$ cat config.mk
export PLATFORM = ihp-sg13g2
export DESIGN_NAME = pipe_skid_reg
export DESIGN_NICKNAME = d
export VERILOG_FILES = /design/src/rtl/pipe_skid_reg.sv
export SDC_FILE = /design/constraint.sdc
export NUM_CORES = 1
export LEC_CHECK = 0
export BUFFER_PORTS_ARGS = -buffer_cell sg13g2_buf_2
export CORE_ASPECT_RATIO = 1.4
export CORE_MARGIN = 35
export CORE_UTILIZATION = 25
export CTS_BUF_LIST = sg13g2_buf_4 sg13g2_buf_8 sg13g2_buf_16
export CTS_CLUSTER_DIAMETER = 100
export CTS_CLUSTER_SIZE = 4
export DETAILED_ROUTE_END_ITERATION = 10
export PLACE_DENSITY_LB_ADDON = 0.05
export SLEW_MARGIN = 20
export SYNTH_ARGS = -nofsm -noshare
export SYNTH_HDL_FRONTEND = slang
export SYNTH_SLANG_ARGS = --single-unit
export TNS_END_PERCENT = 1
$ cat constraint.sdc
create_clock -name clk -period 1.25 [get_ports clk]
set_clock_uncertainty 0.1 [all_clocks]
set_input_delay 0.375 -clock clk [delete_from_list [all_inputs] [get_ports clk]]
set_output_delay 0.375 -clock clk [all_outputs]
set_load 0.1 [all_outputs]
$ cat src/rtl/pipe_skid_reg.sv
// -----------------------------------------------------------------------------
// pipe_skid_reg
//
// Stall-able pipeline register with a valid/ready handshake and a 2-entry skid
// buffer. The main register always drives out_data. The skid register catches
// the beat accepted in the cycle downstream stops taking data, which lets
// in_ready come from a register and still sustain one transfer per cycle.
// A flush drops every held entry and loads the bubble value NOP_VAL into the
// main register. A global stall freezes the whole block.
//
// Parameters:
//   WIDTH      payload width in bits
//   RESET_VAL  value loaded into both data registers on reset
//   NOP_VAL    bubble value loaded into the main register on flush
//
// Ports:
//   clk        rising-edge clock
//   rst        synchronous reset, active-high
//   stall      global hold; no transfer on either side while high
//   flush      drop all entries and present the bubble value
//   in_valid   upstream payload valid
//   in_ready   block can take in_data this cycle
//   in_data    upstream payload
//   out_valid  out_data holds a valid entry
//   out_ready  downstream accepts this cycle
//   out_data   payload (main register)
//   occupancy  entries held: 0, 1 or 2
// -----------------------------------------------------------------------------
module pipe_skid_reg #(
    parameter int unsigned      WIDTH     = 32,
    parameter logic [WIDTH-1:0] RESET_VAL = {WIDTH{1'b0}},
    parameter logic [WIDTH-1:0] NOP_VAL   = WIDTH'(32'h0000_0013)
) (
    input  logic             clk,
    input  logic             rst,
    input  logic             stall,
    input  logic             flush,
    input  logic             in_valid,
    output logic             in_ready,
    input  logic [WIDTH-1:0] in_data,
    output logic             out_valid,
    input  logic             out_ready,
    output logic [WIDTH-1:0] out_data,
    output logic [1:0]       occupancy
);

    typedef enum logic [1:0] {
        ST_EMPTY = 2'd0,
        ST_BUSY  = 2'd1,
        ST_FULL  = 2'd2
    } state_e;

    state_e           state_q;
    state_e           state_d;
    logic [WIDTH-1:0] main_q;
    logic [WIDTH-1:0] main_d;
    logic [WIDTH-1:0] skid_q;
    logic [WIDTH-1:0] skid_d;

    // Status flags kept as registers, written alongside the state so that
    // out_valid, occupancy and the state term of in_ready come straight from
    // flops.
    logic             valid_q;
    logic             full_q;
    logic [1:0]       occ_q;

    logic             in_fire_s;
    logic             out_fire_s;

    // Only stall and flush reach in_ready combinationally.
    assign in_ready   = ~full_q & ~stall & ~flush;
    assign out_valid  = valid_q;
    assign out_data   = main_q;
    assign occupancy  = occ_q;

    assign in_fire_s  = in_valid & in_ready;
    assign out_fire_s = valid_q & out_ready & ~stall;

    // Occupancy encoding of a state.
    function automatic logic [1:0] occ_of(input state_e st);
        logic [1:0] occ;
        case (st)
            ST_EMPTY: occ = 2'd0;
            ST_BUSY:  occ = 2'd1;
            ST_FULL:  occ = 2'd2;
            default:  occ = 2'd0;
        endcase
        return occ;
    endfunction

    // Next-state and datapath selection; flush beats stall beats handshake.
    always_comb begin
        state_d = state_q;
        main_d  = main_q;
        skid_d  = skid_q;
        if (flush) begin
            // The skid contents simply become stale; only the state matters.
            state_d = ST_EMPTY;
            main_d  = NOP_VAL;
        end else if (stall) begin
            state_d = state_q;
        end else begin
            case (state_q)
                ST_EMPTY: begin
                    if (in_fire_s) begin
                        state_d = ST_BUSY;
                        main_d  = in_data;
                    end else begin
                        state_d = ST_EMPTY;
                    end
                end
                ST_BUSY: begin
                    if (in_fire_s && out_fire_s) begin
                        state_d = ST_BUSY;
                        main_d  = in_data;
                    end else if (in_fire_s) begin
                        // Downstream stalled: park the new beat behind main.
                        state_d = ST_FULL;
                        skid_d  = in_data;
                    end else if (out_fire_s) begin
                        // main keeps the consumed value while the block is empty.
                        state_d = ST_EMPTY;
                    end else begin
                        state_d = ST_BUSY;
                    end
                end
                ST_FULL: begin
                    if (out_fire_s) begin
                        state_d = ST_BUSY;
                        main_d  = skid_q;
                    end else begin
                        state_d = ST_FULL;
                    end
                end
                default: begin
                    state_d = ST_EMPTY;
                end
            endcase
        end
    end

    // State, data and status registers with synchronous reset.
    always_ff @(posedge clk) begin
        if (rst) begin
            state_q <= ST_EMPTY;
            main_q  <= RESET_VAL;
            skid_q  <= RESET_VAL;
            valid_q <= 1'b0;
            full_q  <= 1'b0;
            occ_q   <= 2'd0;
        end else begin
            state_q <= state_d;
            main_q  <= main_d;
            skid_q  <= skid_d;
            valid_q <= (state_d != ST_EMPTY);
            full_q  <= (state_d == ST_FULL);
            occ_q   <= occ_of(state_d);
        end
    end

endmodule
$ cat ihp-sg13g2_excerpts/config.mk
# Some lines of ihp-sg13g2/config.mk
# A value set with ?= is a default, which the design's own settings replace.
export DONT_USE_CELLS += \
sg13g2_lgcp_1 \
sg13g2_sighold \
sg13g2_slgcp_1 \
sg13g2_dfrbp_2
export IO_PLACER_V ?= Metal2
export IO_PLACER_H ?= Metal3
export CORE_MARGIN ?= 17.5
export PLACE_DENSITY ?= 0.65
export MIN_ROUTING_LAYER    ?= Metal2
export MAX_ROUTING_LAYER    ?= Metal5
$ cat ihp-sg13g2_excerpts/tech.lef
# Some lines of ihp-sg13g2/lef/sg13g2_tech.lef
LAYER Metal2
  TYPE ROUTING ;
  DIRECTION VERTICAL ;
  PITCH 0.48 ;
  WIDTH 0.20 ;
END Metal2
LAYER Metal3
  TYPE ROUTING ;
  DIRECTION HORIZONTAL ;
  PITCH 0.42 ;
  WIDTH 0.20 ;
END Metal3
LAYER Metal4
  TYPE ROUTING ;
  DIRECTION VERTICAL ;
  PITCH 0.48 ;
  WIDTH 0.20 ;
END Metal4
LAYER Metal5
  TYPE ROUTING ;
  DIRECTION HORIZONTAL ;
  PITCH 0.42 ;
  WIDTH 0.20 ;
END Metal5
# Some lines of ihp-sg13g2/lef/sg13g2_stdcell.lef
SITE CoreSite
  CLASS CORE ;
  SIZE 0.48 BY 3.78 ;
END CoreSite
$ cat ihp-sg13g2_excerpts/setRC.tcl
# Some lines of ihp-sg13g2/setRC.tcl
# kohm/um and pF/um, for estimates until the routed wires are extracted.
set_layer_rc -layer Metal2 -resistance 2.53519E-03 -capacitance 1.69121E-04
set_layer_rc -layer Metal3 -resistance 1.54329E-03 -capacitance 1.82832E-04
set_layer_rc -layer Metal4 -resistance 6.31424E-04 -capacitance 1.66454E-04
set_layer_rc -layer Metal5 -resistance 6.84051E-04 -capacitance 8.57431E-05
set_wire_rc -signal -resistance 2.07259E-03 -capacitance 1.73072E-04
set_wire_rc -clock -resistance 2.48603E-03 -capacitance 1.44812E-04
$ cat ihp-sg13g2_excerpts/cells.lib
/* Parts of the Liberty data used for synthesis and timing (excerpt, values as in the source).
   Cells: for some kinds of gate, the type with the most total area after synthesis of run 1. It
   also covers part of the worst setup path after synthesis of run 1. Some of that path's arcs have
   their delay table, with only the index points near the path's slews and loads. Everything else is
   left out. */
/* ihp-sg13g2/lib/sg13g2_stdcell_typ_1p20V_25C.lib */
library (sg13g2_stdcell_typ_1p20V_25C) {
  delay_model : table_lookup;
  capacitive_load_unit (1,pf);
  leakage_power_unit : "1pW";
  time_unit : "1ns";
  voltage_unit : "1V";
  nom_temperature : 25;
  nom_voltage : 1.2;
  operating_conditions (sg13g2_stdcell_typ_1p20V_25C) {
    process : 1;
    temperature : 25;
    voltage : 1.2;
  }
  lu_table_template (TIMING_DELAY_7x7ds1) {
    variable_1 : input_net_transition;
    variable_2 : total_output_net_capacitance;
  }
  cell (sg13g2_a21oi_1) {
    area : 9.072;
    cell_leakage_power : 114.477;
    pin (Y) {
      direction : "output";
      function : "!((A1*A2)+B1)";
    }
    pin (A1) {
      direction : "input";
      capacitance : 0.00301392;
    }
    pin (A2) {
      direction : "input";
      capacitance : 0.00304949;
    }
    pin (B1) {
      direction : "input";
      capacitance : 0.00287829;
    }
  }
  cell (sg13g2_buf_2) {
    area : 9.072;
    pin (X) {
      direction : "output";
      function : "A";
      timing () {
        related_pin : "A";
        timing_sense : positive_unate;
        timing_type : combinational;
        cell_fall (TIMING_DELAY_7x7ds1) {
          index_1 ("0.0186, 0.0966");
          index_2 ("0.001, 0.0468");
          values ( \
            "0.0610477, 0.122568", \
            "0.0973287, 0.160149" \
          );
        }
      }
    }
    pin (A) {
      direction : "input";
      capacitance : 0.00261926;
    }
  }
  cell (sg13g2_dfrbpq_1) {
    area : 48.9888;
    cell_leakage_power : 510.516;
    pin (Q) {
      direction : "output";
      function : "IQ";
    }
    pin (CLK) {
      direction : "input";
      capacitance : 0.00276968;
    }
    pin (D) {
      direction : "input";
      capacitance : 0.00141962;
    }
    pin (RESET_B) {
      direction : "input";
      capacitance : 0.00508666;
    }
    ff (IQ,IQN) {
      clear : "RESET_B'";
      clocked_on : "CLK";
      next_state : "D";
    }
  }
  cell (sg13g2_mux2_1) {
    area : 18.144;
    cell_leakage_power : 246.339;
    pin (X) {
      direction : "output";
      function : "(!S*A0)+(S*A1)";
    }
    pin (A0) {
      direction : "input";
      capacitance : 0.00278055;
    }
    pin (A1) {
      direction : "input";
      capacitance : 0.00288461;
    }
    pin (S) {
      direction : "input";
      capacitance : 0.00505031;
    }
  }
  cell (sg13g2_nand2_1) {
    area : 7.2576;
    cell_leakage_power : 81.2456;
    pin (Y) {
      direction : "output";
      function : "!(A*B)";
    }
    pin (A) {
      direction : "input";
      capacitance : 0.00288593;
    }
    pin (B) {
      direction : "input";
      capacitance : 0.00297812;
    }
  }
  cell (sg13g2_nor2_1) {
    area : 7.2576;
    cell_leakage_power : 82.9235;
    pin (Y) {
      direction : "output";
      function : "!(A+B)";
    }
    pin (A) {
      direction : "input";
      capacitance : 0.00304068;
    }
    pin (B) {
      direction : "input";
      capacitance : 0.00291906;
    }
  }
  cell (sg13g2_nor3_1) {
    area : 9.072;
    pin (Y) {
      direction : "output";
      function : "!(A+B+C)";
      timing () {
        related_pin : "A";
        timing_sense : negative_unate;
        timing_type : combinational;
        cell_rise (TIMING_DELAY_7x7ds1) {
          index_1 ("0.0186, 0.0966");
          index_2 ("0.0648, 0.108");
          values ( \
            "0.637529, 1.01487", \
            "0.666129, 1.04405" \
          );
        }
      }
    }
    pin (A) {
      direction : "input";
      capacitance : 0.00301098;
    }
    pin (B) {
      direction : "input";
      capacitance : 0.00302226;
    }
    pin (C) {
      direction : "input";
      capacitance : 0.00289876;
    }
  }
}
Word-level counts from Yosys, hierarchy flattened
Index checks and enable logic that the tools add are counted.
{"block": "op_classes", "n_eq_ne": 11, "n_mux": 15, "bitwise_logic": 9, "n_reduce_logical": 9}
{"op": "2-to-1 mux 32 bit", "n": 3}
{"op": "one-hot mux 32 bit (3 select lines)", "n": 1}
{"op": "AND reduction 5 bit", "n": 3}
{"op": "2-to-1 mux 2 bit", "n": 5}
{"op": "2-to-1 mux 5 bit", "n": 2}
{"op": "inequality test 3 bit (second input constant)", "n": 3}
{"op": "inequality test 2 bit (second input constant)", "n": 3}
{"op": "one-hot mux 2 bit (3 select lines)", "n": 1}
{"op": "AND 1 bit", "n": 5}
{"op": "== test 2 x 1 -> 1 bit (second input constant)", "n": 2}
{"op": "== test 2 bit (second input constant)", "n": 2}
{"op": "NOT 1 bit", "n": 4}
{"op": "one-hot mux 2 bit (2 select lines)", "n": 1}
{"op": "nonzero test 4 bit", "n": 1}
{"op": "nonzero test 3 bit", "n": 1}
{"op": "zero test 2 bit", "n": 1}
{"op": "2-to-1 mux 1 bit", "n": 2}
{"op": "inequality test 2 x 1 -> 1 bit (second input constant)", "n": 1}
{"op": "nonzero test 2 bit", "n": 1}
{"op": "OR reduction 2 bit", "n": 1}
{"op": "logical AND 1 bit", "n": 1}
{"block": "totals", "reg_bits": 70, "inputBits": 38, "out_inout_bits": 36, "elab_cells": 51}

Logic depth before layout (Yosys ltp)
Gate-level depths: netlist of run 1.
{"block": "depth", "depth_word": 11, "depth_mapped": 7}

Least setup slack after synthesis of run 1
OpenSTA, ideal clock, no wires.
{"block": "synth_timing", "path_kind": "input to output", "from": "input port stall", "to": "output port in_ready", "arrival_ns": 1.430, "required_ns": 0.775, "setup_slack_ns": -0.655, "path_stages": 2, "path_buffers": 1, "path_cell_list": "buf_2 > nor3_1"}
{"block": "synth_between", "elab_chain_cells": 3}
{"item": "from (decl)", "line": "36", "text": "input logic stall,"}
{"item": "NOT 1 bit (no line)"}
{"item": "AND 1 bit (2 in series)", "line": "71", "text": "assign in_ready = ~full_q & ~stall & ~flush;"}
{"item": "to (decl)", "line": "39", "text": "output logic in_ready,"}
Every way passes these cells.

Worst setup path in the final report of run 1
{"block": "layout_timing", "from": "input port flush", "to": "output port in_ready"}
{"block": "layout_between", "elab_chain_cells": 2}
{"item": "from (decl)", "line": "37", "text": "input logic flush,"}
{"item": "NOT 1 bit (no line)"}
{"item": "AND 1 bit", "line": "71"}
Every way passes these cells.

Use of the excerpt's cells after synthesis of run 1
{"cell": "dfrbpq_1", "n": 70, "total_area_um2": 3429.2}
{"cell": "mux2_1", "n": 32, "total_area_um2": 580.6}
{"cell": "nand2_1", "n": 69, "total_area_um2": 500.8}
{"cell": "nor2_1", "n": 55, "total_area_um2": 399.2}
{"cell": "a21oi_1", "n": 35, "total_area_um2": 317.5}
{"cell": "nor3_1", "n": 21, "total_area_um2": 190.5}
{"cell": "buf_2", "n": 12, "total_area_um2": 108.9}
{"cell": "types not in the excerpt (21)", "n": 63, "total_area_um2": 814.6}
{"cell": "total", "n": 357, "total_area_um2": 6341.2}

Cell delays on the worst setup path before layout of run 1
OpenSTA, ideal clock, no wires.
{"block": "synth_launch", "path_kind": "input to output", "port_arrival_ns": 0.3750}
{"cell": "buf_2", "pins": "A to X", "edge_in_out": "fall to fall", "in_slew_ns": 0.0000, "fanout": 9, "load_cap_pF": 0.0326, "arc_delay_ns": 0.0946}
{"cell": "nor3_1", "pins": "A to Y", "edge_in_out": "fall to rise", "in_slew_ns": 0.0610, "fanout": 1, "load_cap_pF": 0.1000, "arc_delay_ns": 0.9608}
{"block": "synth_path_end", "arrival_ns": 1.4304, "required_ns": 0.7750, "setup_slack_ns": -0.6554}

==> results of run 1 <==
[state kept, by name (all words and copies together), names as in the netlist]
| register | cells |
|---|---|
| skid_q | 32 |
| state_q | 2 |
| occupancy | 2 |
| out_valid | 1 |
| out_data | 32 |
| full_q | 1 |
[per-stage QoR]
stage / utilization [%] / instance area [sq um] / setup WS [ns] / std cells
2_1_floorplan: - / 6890 / -0.165 / 426
3_3_place_gp: 31.7 / 7880 / -0.262 / 523
3_5_place_dp: 31.7 / 7880 / -0.279 / 523
4_1_cts: 35.3 / 8790 / -0.0242 / 557
5_1_grt: 36.8 / 9170 / -0.0336 / 565
6_report: 36.8 / 9170 / -0.00913 / 565
[synth_stat cells (2+ instances only)]
| library cell | n | area share, % |
|---|---|---|
| nand3_1 | 2 | 0.29 |
| buf_2 | 12 | 1.7 |
| buf_1 | 9 | 1.0 |
| nand2b_1 | 2 | 0.29 |
| dfrbpq_1 | 70 | 54 |
| nor3_2 | 11 | 2.8 |
| nor2_1 | 55 | 6.3 |
| and2_1 | 4 | 0.57 |
| a21oi_1 | 35 | 5.0 |
| nor2_2 | 10 | 1.7 |
| nor3_1 | 21 | 3.0 |
| nand2_1 | 69 | 7.9 |
| mux2_1 | 32 | 9.2 |
| o21ai_1 | 4 | 0.57 |
| buf_8 | 5 | 1.9 |
| or2_2 | 2 | 0.34 |
| a22oi_1 | 3 | 0.51 |
[placed cells by master (no fill, tap or decap), drive strengths merged, types with 2 or more instances in the layout]
| master | instances |
|---|---|
| buf | 151 |
| dfrbpq | 70 |
| nand2 | 69 |
| nor4 | 2 |
| o21ai | 4 |
| a21oi | 36 |
| nor2 | 65 |
| nor3 | 32 |
| nand2b | 3 |
| tiehi | 70 |
| nand3 | 2 |
| or2 | 2 |
| a22oi | 3 |
| inv | 15 |
| and2 | 4 |
| mux2 | 32 |
[metal layers]
metal	vias to the layer above	wire length [um]	track usage [%]
Metal3	19	7040	6.66
Metal2	1238	7870	9.33
Metal5	-	2	0
Metal1	1583	-	-
Metal4	2	81	0
[what timing repair did]
item / 4_1_cts / 5_1_grt
setup buffers: 2 / 8
resized for setup: 6 / 54
endpoints found under the setup margin: 29 / 62
pin swaps: 3 / 22
[power by group through the flow]
| stage | Combinational [mW] | Clock (mW) | Sequential (mW) |
|---|---|---|---|
| finish | 0.453 | 2.80 | 3.09 |
| global placement | 0.411 | 0 | 3.12 |
| floorplan | 0.163 | 0 | 3.22 |
| CTS | 0.422 | 2.86 | 3.09 |
| global route | 0.492 | 2.95 | 3.09 |
| detailed placement | 0.411 | 0 | 3.12 |
[tightest hold or removal path: stages]
cell and delay, ns:
buf_2 0.06, nand2_1 0.03, a21oi_1 0.05
[cell families (layout without fill, tap and decap cells)]
| family | after synthesis | count (layout) | synth area share (%) |
|---|---|---|---|
| simple gates | 181 | 181 | 24.3 |
| flops | 70 | 70 | 54.1 |
| compound gates | 45 | 45 | 6.78 |
| mux | 32 | 32 | 9.16 |
| buf+inv | 27 | 166 | 5.32 |
| other cells | 1 | 70 | 0.114 |
| xor+xnor | 1 | 1 | 0.229 |
[final timing paths]
path / from / slack (ns) / depth (start not counted) / to
hold reg to reg: skid_q[11] / 0.19 / 2 / skid_q[11]
setup reg to reg: state_q[1] / 0.05 / 8 / out_data[23]
setup / recovery: flush / -0.009 / 4 / in_ready
hold / removal: in_data[27] / 0.16 / 3 / skid_q[27]
[layout make-up]
cell class                      count  area, sq um
Multi-Input combinational cell    259         2730
Clock inverter                     15         81.6
Clock buffer                       17          749
Fill cell                        1625        15700
Timing Repair Buffer              134         1670
Tie cell                           70          508
Sequential cell                    70         3430
==> results.md, run 1 <==
- Data required, critical path: 0.78 ns
- Starting density of the core: 25.5%
- H-tree levels: 4
- Post-route ant nets: 0
- Final setup fails: 1
- P&R area growth vs syn: 44.6%
- Synth cell types: 28
- Fin. Hold Viols: 0
- GRT overflow: 0
- Critical-path top delay cell: nor3_2
- Clock share of power: 44.1%
- Die area: 52,900 sq um
- Tmin final: 1.26 ns
- Crit-path most repeated cell: buf_16
- CP max FO: 3
- Run status: complete, but fails checks
- CP peak stage delay: 0.15 ns
- Register area share after synthesis: 54.1%
- Number of port buffers: 73
- DR WL/cell: 26.5 um
- Die W: 205 um
- Gr usage total: 3.93%
- Tap cells: 0
- Nets: 590
- Share of layout cells above drive strength 1: 34.5%
- Worst Path Arrival: 0.78 ns
- Cell Int Power: 5.20 mW
- 1st-iter DRT viols: 77
- RSZ-0062 raised after global routing: true
- Placed wire-length estimate: 11,800 um
- # Max-Cap Violations: 0
- Setup TNS: -0.00913 ns
- CP bufs+invs: 3
- Comb pwr share: 7.1%
- Max-fanout violation count: 1
- Total CTS buffers: 17
- Vias: 2,842
- Delay-heaviest family, CP: buffers and inverters
- Share of power burned in registers: 48.7%
- Fin worst setup slack: -0.00913 ns
- Fmax: 0.794 GHz
- Die Y-Extent: 258 um
- CTS clk-pin slew, worst paths: 0.03 ns
- Number of global-route vias before repair: 3,125
- Total clock sinks: 70
- Crit Path Class: in -> out
- VDD IR max: 6560 uV
- # DRC: 0
- FF+latch count, synth: 70
- Slew Limit Headroom: 91.1%
- Switching share of power: 17.9%
- Root buf cell: buf_8
- # hold bufs at CTS: 0
- Initial antenna violation count: 0
- Synthesized area per cell: 17.8 sq um
- GP Congestion: 0.497
- Core area: 24,900 sq um
- Clock latency on the worst-skew pair: 0.29 ns
- First-pass GRT wire length: 22,300 um
- CP cell instances: buf_16 > buf_16 > nor3_2 > buf_16
- Post-Syn Instances: 357
- Largest net degree at the start of global routing: 17
- WL final: 15,000 um
- Post-Syn Area: 6340 sq um
- Leak pwr: 1040 nW
- Vias per cell: 5.03
- CTS tree: done
- CTS max path bufs: 2
- Crit path launch type: primary input
- Switch Pwr: 1.14 mW
- Pins Over Slew Limit: 0
- CP endpoint kind: primary output
- DRT Pass-1 Iters: 4
- P per Cell Area: 691 nW/um^2
- Synth Flop Type: dfrbpq_1
- I/O pin count: 74
- Synthesis warning total: 1
- Period utilisation layout: 101%
- Failing checks: max-fanout violations, negative setup slack
- Final total power: 6.34 mW
- # diodes: 0
- Worst Tran Pin Value: 0.224 ns
- Min-Delay Path Class: in -> reg
- Row cnt: 49
- Hold WS: 0.155 ns
(Power assumes the default switching activity.)
==> inputs of run 2 (changes only) <==
CORE_UTILIZATION = 50   (was 25)
SETUP_SLACK_MARGIN = 0.02   (was unset)
clock period = 1.05 ns   (was 1.25 ns; I/O delays follow)
==> results.md, run 2 (synthesis results as in run 1) <==
- Run status: complete, but fails checks
- Failing checks: max-fanout violations, negative setup slack
- Number of port buffers: 73 (unchanged)
- Vias: 3,063 (+7.8%)
- Crit path launch type: flop
- H-tree levels: 4 (unchanged)
- Fmax: 0.725 GHz
- Root buf cell: buf_4
- Leak pwr: 244 nW (-76%)
- Die area: 33,600 sq um (-37%)
- # diodes: 0 (unchanged)
- CTS max path bufs: 2 (unchanged)
- First-pass GRT wire length: 22,200 um (-0.26%)
- Reg2Reg Depth: 8 (unchanged)
- # DRC: 0 (unchanged)
- Slew Limit Headroom: 87.0% (-4.1 points)
- CTS clk-pin slew, worst paths: 0.03 ns (about the same)
- Total CTS buffers: 17 (unchanged)
- Max-fanout violation count: 1 (unchanged)
- Post-route insts no fill: 596 (+5.5%)
- Post-route ant nets: 0 (unchanged)
- Initial antenna violation count: 0 (unchanged)
- Starting density of the core: 51.9% (+26 points)
- Data required, critical path: 0.63 ns (-0.15 ns)
- Vias per cell: 5.14 (+2.2%)
- Reg2reg start: state_q[1]
- Final setup fails: 105 (+104)
- Core Util, Final: 82.4% (+46 points)
- Worst setup path end: in_ready
- Fin. Hold Viols: 0 (unchanged)
- VDD IR max: 16,000 uV (+140%)
- DRT Pass-1 Iters: 4 (unchanged)
- Largest net degree at the start of global routing: 17 (unchanged)
- CP endpoint kind: primary output
- P&R area growth vs syn: 58.8%
- Number of global-route vias before repair: 3,236 (+3.6%)
- Tap cells: 0 (unchanged)
- CP startpoint: full_q
- DR WL/cell: 24.5 um (-7.6%)
- RSZ-0062 raised after global routing: true
- Die Y-Extent: 203 um (-21%)
- Gr usage total: 6.00% (+2.1 points)
- # Max-Cap Violations: 0 (unchanged)
- Metal4 routed WL: 201 um (+150%)
- CTS tree: done
- Placed wire-length estimate: 10,500 um (-11%)
- Area taken by flip-flops and latches: 3490 sq um (+1.6%)
- I/O pin count: 74 (unchanged)
- Period utilisation layout: 131%
- Clock latency on the worst-skew pair: 0.45 ns (+0.16 ns)
- Row cnt: 34 (-31%)
- Area of the multi-input gates: 2630 sq um (-3.5%)
- Pins Over Slew Limit: 0 (unchanged)
- WL final: 14,600 um (-2.6%)
- # fillers: 437 (-73%)
- Wl on Metal2: 8840 um (+12%)
- Fin worst setup slack: -0.329 ns (-0.320 ns)
- Postcts setup bufs: 0 (-2)
- Share of layout cells above drive strength 1: 34.1% (-0.45 points)
- Min-Delay Path Class: in -> reg
- Worst Tran Pin Value: 0.326 ns (+0.102 ns)
- CP max FO: 2 (-1)
- Cells after DPL: 532 (+1.7%)
- Total clock sinks: 70 (unchanged)
- Metal3 WL: 5580 um (-21%)
- Tmin final: 1.38 ns
- Commonest cells after routing, fill and taps aside: tiehi (70), nand2_1 (64), nor2_1 (53)
- R2R Path End: out_data[20]
- 1st-iter DRT viols: 140 (+82%)
- GP Congestion: 0.516 (+3.7%)
- Commonest non-fill, non-tap cell in the layout: tiehi
- Nets: 621 (+5.3%)
- P per Cell Area: 759 nW/um^2 (+9.9%)
- Die W: 165 um (-19%)
- Crit Path Class: reg -> out
- R2R setup slack: -0.15 ns (-0.20 ns)
- Worst Path Arrival: 0.96 ns (+0.18 ns)
- Core area: 12,200 sq um (-51%)
- GRT overflow: 0 (unchanged)
-- run 2: cell type report --
type | count | share of cell area, %
sequential | 70 | 34.7
multi-input combinational | 259 | 26.2
timing repair buffer | 165 | 26.0
clock buffer | 17 | 7.35
tie | 70 | 5.05
clock inverter | 15 | 0.811
-- run 2: where the power goes --
group          internal, mW  total, mW  switching [mW]
combinational         0.290      0.625           0.335
clock                  2.37       3.33           0.962
sequential             3.67       3.69          0.0233
total                  6.32       7.64            1.32
-- run 2: metrics by stage --
stage	area [sq um]	power (mW)	setup TNS, ns	setup WS [ns]	hold WS, ns
floorplan	6890	4.03	-11.01	-0.245	0.176
global placement	7970	4.18	-19.32	-0.313	0.183
detailed placement	7970	4.19	-20.69	-0.336	0.190
CTS	9970	7.67	-12.35	-0.357	0.0160
global route	10100	7.86	-18.30	-0.389	0.0246
finish	10100	7.64	-11.89	-0.329	0.0205
-- run 2: timing repair --
| item | CTS | global route |
|---|---|---|
| pin swaps | 15 | 3 |
| gates resized for setup | 112 | 15 |
| endpoints found under the setup margin | 106 | 106 |
| endpoints found under the hold margin | 32 | 0 |
| hold buffers | 32 | 0 |
| gates cloned | 0 | 0 |
-- run 2: critical path: stages (launching register included) --
cell	delay [ns]
dfrbpq_1	0.18
buf_1	0.07
nor3_2	0.13
buf_16	0.13
-- run 2: worst min-delay path by stage --
stage | slack [ns] | endpoint | start | cells past startpoint
4_1_cts | 0.02 | skid_q[1] | rst | 3
3_5_place_dp | 0.19 | skid_q[11] | skid_q[11] | 2
3_3_place_gp | 0.18 | skid_q[7] | skid_q[7] | 2
6_report | 0.02 | skid_q[1] | rst | 3
2_1_floorplan | 0.18 | skid_q[19] | skid_q[19] | 2
5_1_grt | 0.02 | skid_q[1] | rst | 3
-- run 2: layer usage --
layer	vias up	part of all wire [%]	global-route usage [%]
Metal1	1644	-	-
Metal2	1376	60	16.2
Metal3	43	38	8.47
Metal4	0	1.4	0
Metal5	-	0	0
